$ cat src/rtl/led_frame_sched.sv
// Frame scheduler: arbitrates two frame requesters and shifts each frame MSB-first to an LED chain.
// Define LED_SCHED_FIXED_PRIO_EN for fixed priority (req0 wins ties); otherwise round-robin.
module led_frame_sched #(
  parameter int unsigned WIDTH = 16,
  parameter int unsigned DIV   = 2
) (
  input  logic             clk,
  input  logic             reset,
  input  logic             req0,
  input  logic             req1,
  input  logic [WIDTH-1:0] data0,
  input  logic [WIDTH-1:0] data1,
  output logic             ack0,
  output logic             ack1,
  output logic             busy,
  output logic             led_clk,
  output logic             led_do,
  output logic             led_clr,
  output logic             led_pen
);

  localparam int unsigned PhW  = $clog2(2 * DIV + 1);
  localparam int unsigned BitW = $clog2(WIDTH + 1);

  typedef enum logic [1:0] {StIdle, StClear, StShift, StLatch} state_e;

  state_e            state_q, state_d;
  logic [PhW-1:0]    phase_q, phase_d;
  logic [BitW-1:0]   bit_q, bit_d;
  logic [WIDTH-1:0]  sr_q, sr_d;
  logic              ack0_q, ack0_d;
  logic              ack1_q, ack1_d;
  logic              pen_q, pen_d;
  logic              grant1;

`ifdef LED_SCHED_FIXED_PRIO_EN
  assign grant1 = req1 & ~req0;
`else
  logic last_grant_q, last_grant_d;

  // On a tie, grant the requester that was not served last.
  assign grant1 = req1 & (~req0 | ~last_grant_q);
`endif

  always_comb begin
    state_d = state_q;
    phase_d = phase_q;
    bit_d   = bit_q;
    sr_d    = sr_q;
    ack0_d  = 1'b0;
    ack1_d  = 1'b0;
    pen_d   = pen_q;
`ifndef LED_SCHED_FIXED_PRIO_EN
    last_grant_d = last_grant_q;
`endif
    unique case (state_q)
      StIdle: begin
        if (req0 || req1) begin
          state_d = StClear;
          ack0_d  = ~grant1;
          ack1_d  = grant1;
          sr_d    = grant1 ? data1 : data0;
          phase_d = '0;
          bit_d   = '0;
          pen_d   = 1'b0;
`ifndef LED_SCHED_FIXED_PRIO_EN
          last_grant_d = grant1;
`endif
        end
      end
      StClear: begin
        if (phase_q == PhW'(DIV - 1)) begin
          state_d = StShift;
          phase_d = '0;
        end else begin
          phase_d = phase_q + 1'b1;
        end
      end
      StShift: begin
        if (phase_q == PhW'(2 * DIV - 1)) begin
          phase_d = '0;
          // Bit counter holds at the last bit so it never wraps.
          if (bit_q == BitW'(WIDTH - 1)) begin
            state_d = StLatch;
          end else begin
            bit_d = bit_q + 1'b1;
            sr_d  = sr_q << 1;
          end
        end else begin
          phase_d = phase_q + 1'b1;
        end
      end
      StLatch: begin
        pen_d   = 1'b1;
        state_d = StIdle;
      end
      default: state_d = StIdle;
    endcase
  end

  always_ff @(posedge clk) begin
    if (!reset) begin
      state_q <= StIdle;
      phase_q <= '0;
      bit_q   <= '0;
      sr_q    <= '0;
      ack0_q  <= 1'b0;
      ack1_q  <= 1'b0;
      pen_q   <= 1'b0;
`ifndef LED_SCHED_FIXED_PRIO_EN
      last_grant_q <= 1'b1;
`endif
    end else begin
      state_q <= state_d;
      phase_q <= phase_d;
      bit_q   <= bit_d;
      sr_q    <= sr_d;
      ack0_q  <= ack0_d;
      ack1_q  <= ack1_d;
      pen_q   <= pen_d;
`ifndef LED_SCHED_FIXED_PRIO_EN
      last_grant_q <= last_grant_d;
`endif
    end
  end

  assign ack0    = ack0_q;
  assign ack1    = ack1_q;
  assign busy    = (state_q != StIdle);
  assign led_clk = (state_q == StShift) && (phase_q >= PhW'(DIV));
  assign led_do  = (state_q == StShift) && sr_q[WIDTH-1];
  assign led_clr = (state_q != StClear);
  assign led_pen = pen_q || (state_q == StLatch);

endmodule
$ cat config.mk
export PLATFORM = ihp-sg13g2
export DESIGN_NAME = led_frame_sched
export DESIGN_NICKNAME = d
export VERILOG_FILES = /design/src/rtl/led_frame_sched.sv
export SDC_FILE = /design/constraint.sdc
export NUM_CORES = 1
export LEC_CHECK = 0
export ABC_AREA = 1
export BUFFER_PORTS_ARGS = -buffer_cell sg13g2_buf_2
export CORE_MARGIN = 25
export CORE_UTILIZATION = 46
export DETAILED_ROUTE_END_ITERATION = 10
export GPL_TIMING_DRIVEN = 0
export PLACE_DENSITY = 0.67
export SLEW_MARGIN = 20
export SYNTH_ARGS = -nofsm -noshare
export SYNTH_HDL_FRONTEND = slang
export SYNTH_SLANG_ARGS = --single-unit
$ cat constraint.sdc
create_clock -name clk -period 0.9 [get_ports clk]
set_input_delay 0.135 -clock clk [delete_from_list [all_inputs] [get_ports clk]]
set_output_delay 0.135 -clock clk [all_outputs]
set_load 0.01 [all_outputs]
==> results of run 1 <==
==> routing by layer <==
metal | vias to the layer above | GRT usage | wire [microns]
Metal4 | 2 | 0.0004688 | 561
Metal2 | 931 | 0.1774 | 5333
Metal5 | - | 0 | 7
Metal1 | 1164 | - | -
Metal3 | 62 | 0.09882 | 3936
==> repair_timing <==
item,CTS,global route
gates cloned,0,0
endpoints found under the hold margin,0,0
setup buffers,36,11
pin swaps,19,12
resized for setup,69,23
setup endpoints to repair,31,34
==> cells in the mapped netlist, drive strengths merged <==
cell and number:
nand2 84, tiehi 1, nor3 8, and2 1, buf 13, nand3 39
a21oi 10, nor2b 3, nand2b 20, o21ai 3, inv 17, nor2 56
dfrbpq 30
==> cells by family (layout without fill, tap and decap cells) <==
| group | Yosys count | count (layout) |
|---|---|---|
| buf+inv | 30 | 141 |
| compound gates | 13 | 13 |
| flops | 30 | 30 |
| simple gates | 211 | 211 |
| other cells | 1 | 30 |
==> registers in the layout, indices dropped and copies added, names as in the netlist <==
signal,count
sr_q,16
bit_q,5
phase_q,3
state_q,2
ack0,1
ack1,1
last_grant_q,1
pen_q,1
==> power by group <==
| group | switching [uW] | internal [uW] |
|---|---|---|
| Sequential | 205 | 2480 |
| Combinational | 1870 | 2290 |
| Clock | 368 | 422 |
==> area by class of cell <==
| cell class | count | area [sq um] |
|---|---|---|
| clock inverter | 2 | 10.89 |
| buffer | 13 | 337.5 |
| tie | 30 | 217.7 |
| sequential | 30 | 1484 |
| multi-input combinational | 224 | 2132 |
| clock buffer | 13 | 159.7 |
| timing repair buffer | 96 | 1152 |
| fill | 360 | 2224 |
| inverter | 17 | 127.0 |
==> stage by stage <==
stage          setup TNS (ps)  setup slack, ps
2_1_floorplan          -849.3           -57.34
3_3_place_gp            -5841           -294.0
3_5_place_dp           -14630           -675.5
4_1_cts                 -4563           -217.6
5_1_grt                 -7978           -313.0
6_report                -5875           -253.7
==> path summary, 6_finish.rpt <==
| kind | slack (ps) | startpoint | cells after the start | to |
|---|---|---|---|---|
| worst min-delay path | 190 | reset | 3 | sr_q[2]$_SDFFE_PN0P_ |
| worst max-delay path | -250 | state_q[1]$_SDFFE_PN0P_ | 11 | sr_q[4]$_SDFFE_PN0P_ |
| worst min register to register | 300 | sr_q[0]$_SDFFE_PN0P_ | 2 | sr_q[0]$_SDFFE_PN0P_ |
| worst max register to register | -250 | state_q[1]$_SDFFE_PN0P_ | 11 | sr_q[4]$_SDFFE_PN0P_ |
==> placed cells by master (no fill, tap or decap), drive strengths merged <==
cell type,Yosys,routed
nand2b,20,20
nand3,39,39
inv,17,19
nor3,8,8
nor2,56,56
a21oi,10,10
nand2,84,84
and2,1,1
o21ai,3,3
buf,13,122
tiehi,1,30
nor2b,3,3
dfrbpq,30,30
==> worst min-delay path: stages <==
cell,delay (ps)
sg13g2_buf_1,140
sg13g2_nand2_1,80
sg13g2_nor2_2,30
==> flow_metrics.tcl, run 1 <==
set metrics [dict create \
    final_max_slew_viol_count 0 \
    critPathSlowestCell "sg13g2_dfrbpq_2" \
    synth.distinct_cells 22 \
    num_antenna_cells 0 \
    post_synth_mux_area_share 0 \
    portBuffers 40 \
    layout_setup_ws_ps -253.7 \
    yosysWarningCount 1 \
    start_util 0.4850 \
    finalPower_uw 7629 \
    fin_crit_sh 1.282 \
    floorplan.rows 23 \
    p_per_area_mw_per_mm2 1357 \
    grt_max_degree 9 \
    synthesis.area_per_instance_sq_um 13.35 \
    ctsHtreeMaxLevel 3 \
    critPathArrivalTime_ps 1260 \
    tightestPinTransition_ps 294.0 \
    dr.first_iter.drc_count 194 \
    synth.area.top_cells "sg13g2_dfrbpq_1, sg13g2_nand2_1, sg13g2_nand2_2" \
    synth.yosys.seq_area_share 0.3863 \
    layout_min_cycle_time_ps 1154 \
    synthToLayoutAreaGrowth_pct 47.73 \
    avgRoutedWirePerCell_microns 23.15 \
    via_count_of_the_first_global_routing_pass 2118 \
    worst-path-buf-inv 4 \
    ant_nets 0 \
    grt_antenna_before_repair 0 \
    post-synth-top-area-fraction 0.3863 \
    detailedRoute.firstPassIterationCount 4 \
    wire_length_reported_by_the_detailed_router_mm 9.839 \
    cpLargestDelayFamily "simple AND/OR/NAND/NOR gates" \
    ctsLongestPathBuffers 2 \
    cp_slowest_stage_delay_ps 240 \
    vdd.ir_drop.worst_mv 13.98 \
    end_kind "flip-flop" \
    synth_compound_gate_area_share 0.03100 \
    gr-usage-all-layers 0.06683 \
    grt_setup_unrepaired "yes" \
    grt_pass1_wl_mm 14.37 \
    overall_overflow_remaining_after_global_route 0 \
    finished_core_util 0.7165 \
    critical_path_required_ps 1010 \
    achievable-frequency_ghz 0.8668 \
    cts-hold-fix-buffers 0 \
    core_region_area_sq_mm 0.007845 \
    drive_gt1_frac 0.4353 \
    dpl.hpwl_mm 6.464 \
    nNetsFinal 457 \
    insertion_delay_ps 230 \
    numCtsBuffers 9 \
    failed_checks "negative setup slack" \
    fp.dieW_microns 140.9 \
    fraction_of_the_mapped_netlist_area_in_simple_logic_gates 0.4974 \
    die_outline_area_sq_mm 0.01987 \
    n_tap_cell 0 \
    fanout_violations 0 \
    finClkSkew_ps 8.711 \
    gp_congestion 0.5038 \
    dieHeight_microns 140.9 \
    report.final.setup_viol 29 \
    drt-vias-per-instance 5.080 \
    maxSlewHeadroom 0.8827 \
    detailed_place.area_sq_mm 0.004496 \
    power.static_leakage_uw 0.1906 \
    hp-class "input pin to flip-flop" \
    hold_violations 0 \
    remaining_drc_errors 0 \
    worstPathCellList "buf_8 > nor2_2 > nand2_2 > nand3_1 > nor2_2 > buf_8 > buf_16 > buf_2 > nand2_2 > nand2_2 > nor2_2" \
    finalNonFillerCells 425 \
    path_max_fanout 5 \
    worstSetupStartpointType "flip-flop" \
    place_inst 367 \
    cts.root.buffer_cell "sg13g2_buf_4" \
    final.hold.worst_slack_ps 190.5 \
    register_bit_count_reported_by_yosys 30 \
    clock_pin_slew_on_the_worst_setup_and_hold_paths_ps 50 \
    synth_xor_xnor_area_share 0 \
    top_level_ports 43 \
    synth_area_sq_mm 0.003805 \
    tritoncts "built" \
    total_of_max_cap_violations 0 \
    run_status "finished, violations left" \
    clock_sinks 30 \
    netlist.top_cell.by_area "sg13g2_dfrbpq_1" \
    combinational_family_with_the_most_area_after_synthesis "simple AND/OR/NAND/NOR gates" \
    design_area_sq_mm 0.005621 \
    route.vias.total 2159 \
    synth_cells 285 \
    critical_path_class "flip-flop to flip-flop" \
]
Power figures use the tool's default switching activity.
==> run 2, diff against run 1 <==
--- a/config.mk
+++ b/config.mk
@@ -12,6 +12,7 @@
 export DETAILED_ROUTE_END_ITERATION = 10
 export GPL_TIMING_DRIVEN = 0
 export PLACE_DENSITY = 0.67
+export REMOVE_ABC_BUFFERS = 1
 export SLEW_MARGIN = 20
 export SYNTH_ARGS = -nofsm -noshare
 export SYNTH_HDL_FRONTEND = slang
==> run 2 against run 1 <==
Against the previous run: the run still ends with negative setup slack unresolved; first-iteration DRC count is 39% lower; core utilization is 3.4 points lower; via count is 3.4% lower; wire length is 11% lower; power is 5.5% lower; sequential power hardly changed; die area stayed put; clock power is 7.5% lower; count of clock-buffer cells in the layout is 4 lower; critical path type unchanged; largest power group unchanged.
==> flow_metrics.tcl, run 2 (same netlist as run 1, synthesis figures left out) <==
set metrics [dict create \
    detailed_place.area_sq_mm 0.004365 \
    finClkSkew_ps 7.644 \
    reg.largest.list "sr_q (16), bit_q (5), phase_q (3)" \
    insertion_delay_ps 220 \
    end_kind "flip-flop" \
    critPathSlowestCell "sg13g2_dfrbpq_2" \
    overall_overflow_remaining_after_global_route 0 \
    achievable-frequency_ghz 0.8572 \
    registers.top_by_ff_count "sr_q" \
    worst-path-buf-inv 5 \
    dr.first_iter.drc_count 119 \
    grt_pass1_wl_mm 13.11 \
    area.sequential_sq_mm 0.001481 \
    detailedRoute.firstPassIterationCount 4 \
    clock_sinks 30 \
    cp_slowest_stage_delay_ps 220 \
    fanout_violations 0 \
    total_of_max_cap_violations 0 \
    via_count_of_the_first_global_routing_pass 2058 \
    critical_path_required_ps 1000 \
    grt_max_degree 9 \
    core_region_area_sq_mm 0.007845 \
    grt_setup_unrepaired "yes" \
    layout_common_cells "sg13g2_nand2_2, sg13g2_buf_2, sg13g2_nand3_1, sg13g2_nand2_1, sg13g2_buf_1" \
    num_antenna_cells 0 \
    tritoncts "built" \
    floorplan.rows 23 \
    hold_start "data0[0]" \
    route.vias.total 2086 \
    vdd.ir_drop.worst_mv 12.11 \
    clock_pin_slew_on_the_worst_setup_and_hold_paths_ps 40 \
    r2r_setup_slack_ps -270 \
    cts.root.buffer_cell "sg13g2_buf_4" \
    fp.dieW_microns 140.9 \
    nNetsFinal 445 \
    p_per_area_mw_per_mm2 1348 \
    worstPathCellList "inv_8 > nor2_2 > buf_8 > buf_16 > inv_16 > buf_16 > nor2_2 > nor3_2 > nand2_2 > nand2_2 > nand2_2 > nor2_2" \
    largest_reg_flops 16 \
    top_level_ports 43 \
    critPathArrivalTime_ps 1270 \
    ant_nets 0 \
    wire_length_reported_by_the_detailed_router_mm 8.768 \
    die_outline_area_sq_mm 0.01987 \
    dpl.hpwl_mm 6.147 \
    path_max_fanout 6 \
    r2r-start "state_q[1]$_SDFFE_PN0P_" \
    run_status "finished, violations left" \
    n_tap_cell 0 \
    synthToLayoutAreaGrowth_pct 40.63 \
    layout.cells.most_common "sg13g2_nand2_2" \
    final_max_slew_viol_count 0 \
    worstSetupStartpointType "flip-flop" \
    fin_crit_sh 1.296 \
    hp-class "input pin to flip-flop" \
    avgRoutedWirePerCell_microns 21.44 \
    power.static_leakage_uw 0.1962 \
    dieHeight_microns 140.9 \
    drt-vias-per-instance 5.100 \
    portBuffers 42 \
    drive_gt1_frac 0.4205 \
    hold_violations 0 \
    design_area_sq_mm 0.005351 \
    multiInputGateArea_sq_mm 0.002132 \
    cpLargestDelayFamily "simple AND/OR/NAND/NOR gates" \
    ctsHtreeMaxLevel 3 \
    failed_checks "negative setup slack" \
    placement.setup.worst_slack_ps -801.8 \
    layout_setup_ws_ps -266.5 \
    start_util 0.4850 \
    grt_antenna_before_repair 0 \
    layout.filler_cells 397 \
    layout_min_cycle_time_ps 1167 \
    remaining_drc_errors 0 \
    maxSlewHeadroom 0.8936 \
    ctsLongestPathBuffers 2 \
    setup.worst_path.start "state_q[1]$_SDFFE_PN0P_" \
    tightestPinTransition_ps 266.9 \
    numCtsBuffers 9 \
    cts-hold-fix-buffers 0 \
    gp_congestion 0.4979 \
    finalPower_uw 7211 \
    gr-usage-all-layers 0.06026 \
    report.final.setup_viol 31 \
    critical_path_class "flip-flop to flip-flop" \
]
## run 2: cell types whose count changed in the layout (fill, tap and decap cells not counted), sizes merged
cell and delta:
buf -16
## run 2: path summary, 6_finish.rpt
check,end,cells after the start
worst max-delay path,bit_q[4]$_SDFFE_PN0P_,12
worst min register to register,sr_q[3]$_SDFFE_PN0P_,2
worst min-delay path,sr_q[0]$_SDFFE_PN0P_,6
worst max register to register,bit_q[4]$_SDFFE_PN0P_,12
## run 2: cell type report
| type | instances | share of cell area |
|---|---|---|
| Clock buffer | 9 | 0.02442 |
| Clock inverter | 2 | 0.002035 |
| Inverter | 17 | 0.02611 |
| Multi-Input combinational cell | 224 | 0.3984 |
| Sequential cell | 30 | 0.2767 |
| Tie cell | 30 | 0.04069 |
| Timing Repair Buffer | 97 | 0.2316 |
## run 2: repair_timing
item / CTS / global route
gates resized for setup: 58 / 35
pin swaps: 14 / 12
cloned: 0 / 0
setup buffers: 21 / 12
hold endpoints to repair: 0 / 0
endpoints found under the setup margin: 34 / 33
## run 2: through the flow
stage	TNS, ps	hold slack, ps	utilization	cells
after floorplan	-9097	216.8	-	301
after global placement	-19010	296.4	0.5342	343
after detailed placement	-17670	298.2	0.5564	367
after CTS	-4798	222.1	0.6362	397
after global routing	-8131	249.6	0.6820	409
final	-5748	247.1	0.6820	409
## run 2: worst reg2reg max path: stages, from the launching register on
cell and delay (ps):
sg13g2_dfrbpq_2 220, sg13g2_inv_8 30, sg13g2_nor2_2 50, sg13g2_buf_8 90, sg13g2_buf_16 80, sg13g2_inv_16 30, sg13g2_buf_16 60, sg13g2_nor2_2 40
sg13g2_nor3_2 160, sg13g2_nand2_2 130, sg13g2_nand2_2 60, sg13g2_nand2_2 50, sg13g2_nor2_2 60
## run 2: metal layers
layer	track usage	vias to the layer above	routed length, microns
Metal1	-	1148	-
Metal2	0.1636	878	5225
Metal3	0.08629	60	3203
Metal4	0.0004688	0	338
Metal5	0	-	0
## run 2: power breakdown
group | internal, uW | switching [uW]
logic | 2050 | 1770
clock network | 372 | 358
registers | 2470 | 190
==> run 3, diff against run 2 <==
--- a/config.mk
+++ b/config.mk
@@ -7,6 +7,7 @@
 export LEC_CHECK = 0
 export ABC_AREA = 1
 export BUFFER_PORTS_ARGS = -buffer_cell sg13g2_buf_2
+export CORE_ASPECT_RATIO = 0.7
 export CORE_MARGIN = 25
 export CORE_UTILIZATION = 46
 export DETAILED_ROUTE_END_ITERATION = 10
==> run 3 against run 2 <==
Against the previous run: the flow still finishes with violations (negative setup slack); largest power group unchanged; setup slack improved by 28 ps; via count increased by 2.2%; sequential power about the same; wire length increased by 3.7%; final cell count increased by 2.0%; core utilization about the same; count of clock-buffer cells in the layout unchanged; register-to-register slack improved by 30 ps; clock power decreased by 3.4%; sequential share of layout area increased by 0.29 points; critical endpoint is now sr_q[3]$_SDFFE_PN0P_; first-iteration DRC count increased by 2.5%; flip-flop and latch count unchanged.
==> flow_metrics.tcl, run 3 (same netlist as run 1, synthesis figures left out) <==
set metrics [dict create \
    critical_path_class "flip-flop to flip-flop" \
    hold_violations 0 \
    via_count_of_the_first_global_routing_pass 2201 \
    multiInputGateArea_sq_mm 0.002114 \
    floorplan.rows 19 \
    layout_common_cells "sg13g2_buf_2, sg13g2_nand2_2, sg13g2_nand2_1, sg13g2_nand3_1, sg13g2_buf_1" \
    nNetsFinal 453 \
    dieHeight_microns 126.1 \
    failed_checks "negative setup slack" \
    top_level_ports 43 \
    vdd.ir_drop.worst_mv 17.06 \
    portBuffers 42 \
    total_of_max_cap_violations 0 \
    n_tap_cell 0 \
    run_status "finished, violations left" \
    route.vias.total 2131 \
    gp_congestion 0.4804 \
    ctsLongestPathBuffers 2 \
    grt_max_degree 9 \
    area.sequential_sq_mm 0.001479 \
    overall_overflow_remaining_after_global_route 0 \
    clock_pin_slew_on_the_worst_setup_and_hold_paths_ps 40 \
    finalPower_uw 6788 \
    cts.root.buffer_cell "sg13g2_buf_4" \
    registers.top_by_ff_count "sr_q" \
    tritoncts "built" \
    p_per_area_mw_per_mm2 1283 \
    finished_core_util 0.6819 \
    drt-vias-per-instance 5.110 \
    maxSlewHeadroom 0.9046 \
    fp.dieW_microns 158.7 \
    drive_gt1_frac 0.4125 \
    numCtsBuffers 9 \
    layout.cells.most_common "sg13g2_buf_2" \
    layout_min_cycle_time_ps 1139 \
    fin_crit_sh 1.265 \
    wire_length_reported_by_the_detailed_router_mm 9.090 \
    final.hold.worst_slack_ps 234.2 \
    gr-usage-all-layers 0.06235 \
    reg.largest.list "sr_q (16), bit_q (5), phase_q (3)" \
    final_max_slew_viol_count 0 \
    ant_nets 0 \
    worstSetupStartpointType "flip-flop" \
    num_antenna_cells 0 \
    power.static_leakage_uw 0.1889 \
    layout_setup_ws_ps -238.9 \
    clock_sinks 30 \
    grt_antenna_before_repair 0 \
    detailedRoute.firstPassIterationCount 4 \
    die_outline_area_sq_mm 0.02001 \
    achievable-frequency_ghz 0.8780 \
    largest_reg_flops 16 \
    dpl.hpwl_mm 6.431 \
    critical_path_required_ps 1010 \
    layout.filler_cells 408 \
    start_util 0.4905 \
    ctsHtreeMaxLevel 3 \
    finClkSkew_ps 5.551 \
    dr.first_iter.drc_count 122 \
    hp-class "input pin to flip-flop" \
    avgRoutedWirePerCell_microns 21.80 \
    grt_pass1_wl_mm 14.02 \
    end_kind "flip-flop" \
    report.final.setup_viol 32 \
    path_max_fanout 4 \
    synthToLayoutAreaGrowth_pct 39.01 \
    critPathArrivalTime_ps 1250 \
    insertion_delay_ps 230 \
    fanout_violations 0 \
    grt_setup_unrepaired "yes" \
    tightestPinTransition_ps 239.3 \
    cts-hold-fix-buffers 0 \
    core_region_area_sq_mm 0.007757 \
    remaining_drc_errors 0 \
]
-- run 3: cell count changes in the layout (fill, tap and decap cells not counted), moves of 3 or more --
cell	change
sg13g2_buf_1	+4
sg13g2_buf_16	-4
sg13g2_buf_2	+4
sg13g2_buf_8	+3
sg13g2_nand2_1	+3
sg13g2_nand2_2	-3
-- run 3: layout make-up --
cell class,instances,share of cell area
tie,30,0.04117
sequential,30,0.2796
timing repair buffer,105,0.2285
clock inverter,2,0.002058
inverter,17,0.02436
clock buffer,9,0.02470
multi-input combinational,224,0.3997
-- run 3: timing repair --
action,in CTS,in global routing
setup buffers,33,11
gates resized for setup,66,23
gates cloned,0,0
endpoints found under the setup margin,34,33
pin swaps,15,14
-- run 3: metal layers --
layer / GRT usage / wire (microns)
Metal5: 0 / 0
Metal4: 0.001364 / 256
Metal3: 0.09570 / 3900
Metal2: 0.1608 / 4933
-- run 3: per-stage QoR --
| step | setup TNS [ps] | instance area, sq um | setup WS, ps | instances |
|---|---|---|---|---|
| CTS | -4913 | 5084 | -218.1 | 408 |
| global placement | -19230 | 4191 | -787.7 | 343 |
| detailed placement | -21510 | 4365 | -901.9 | 367 |
| global route | -7946 | 5289 | -315.7 | 417 |
| finish | -5632 | 5289 | -238.9 | 417 |
| floorplan | -9097 | 3810 | -451.0 | 301 |
-- run 3: power by group --
| group | switching, uW | internal (uW) |
|---|---|---|
| clock | 334 | 371 |
| combinational | 1690 | 1720 |
| sequential | 194 | 2470 |
-- run 3: worst paths after layout --
kind / from / end / slack [ps] / depth (start not counted)
worst max-delay path: state_q[1]$_SDFFE_PN0P_ / sr_q[3]$_SDFFE_PN0P_ / -240 / 11
worst max register to register: state_q[1]$_SDFFE_PN0P_ / sr_q[3]$_SDFFE_PN0P_ / -240 / 11
worst min-delay path: data0[0] / sr_q[0]$_SDFFE_PN0P_ / 230 / 6
worst min register to register: sr_q[13]$_SDFFE_PN0P_ / sr_q[13]$_SDFFE_PN0P_ / 310 / 2
-- run 3: critical path, cell delays in order, from the launching register on --
cell and delay [ps]:
sg13g2_dfrbpq_2 240, sg13g2_inv_8 30, sg13g2_nor2_2 130, sg13g2_buf_8 120, sg13g2_nand2_2 40, sg13g2_nand3_1 60
sg13g2_nor2_2 80, sg13g2_buf_8 90, sg13g2_buf_8 80, sg13g2_nand2_1 50, sg13g2_nand2_2 60, sg13g2_nor2_2 40
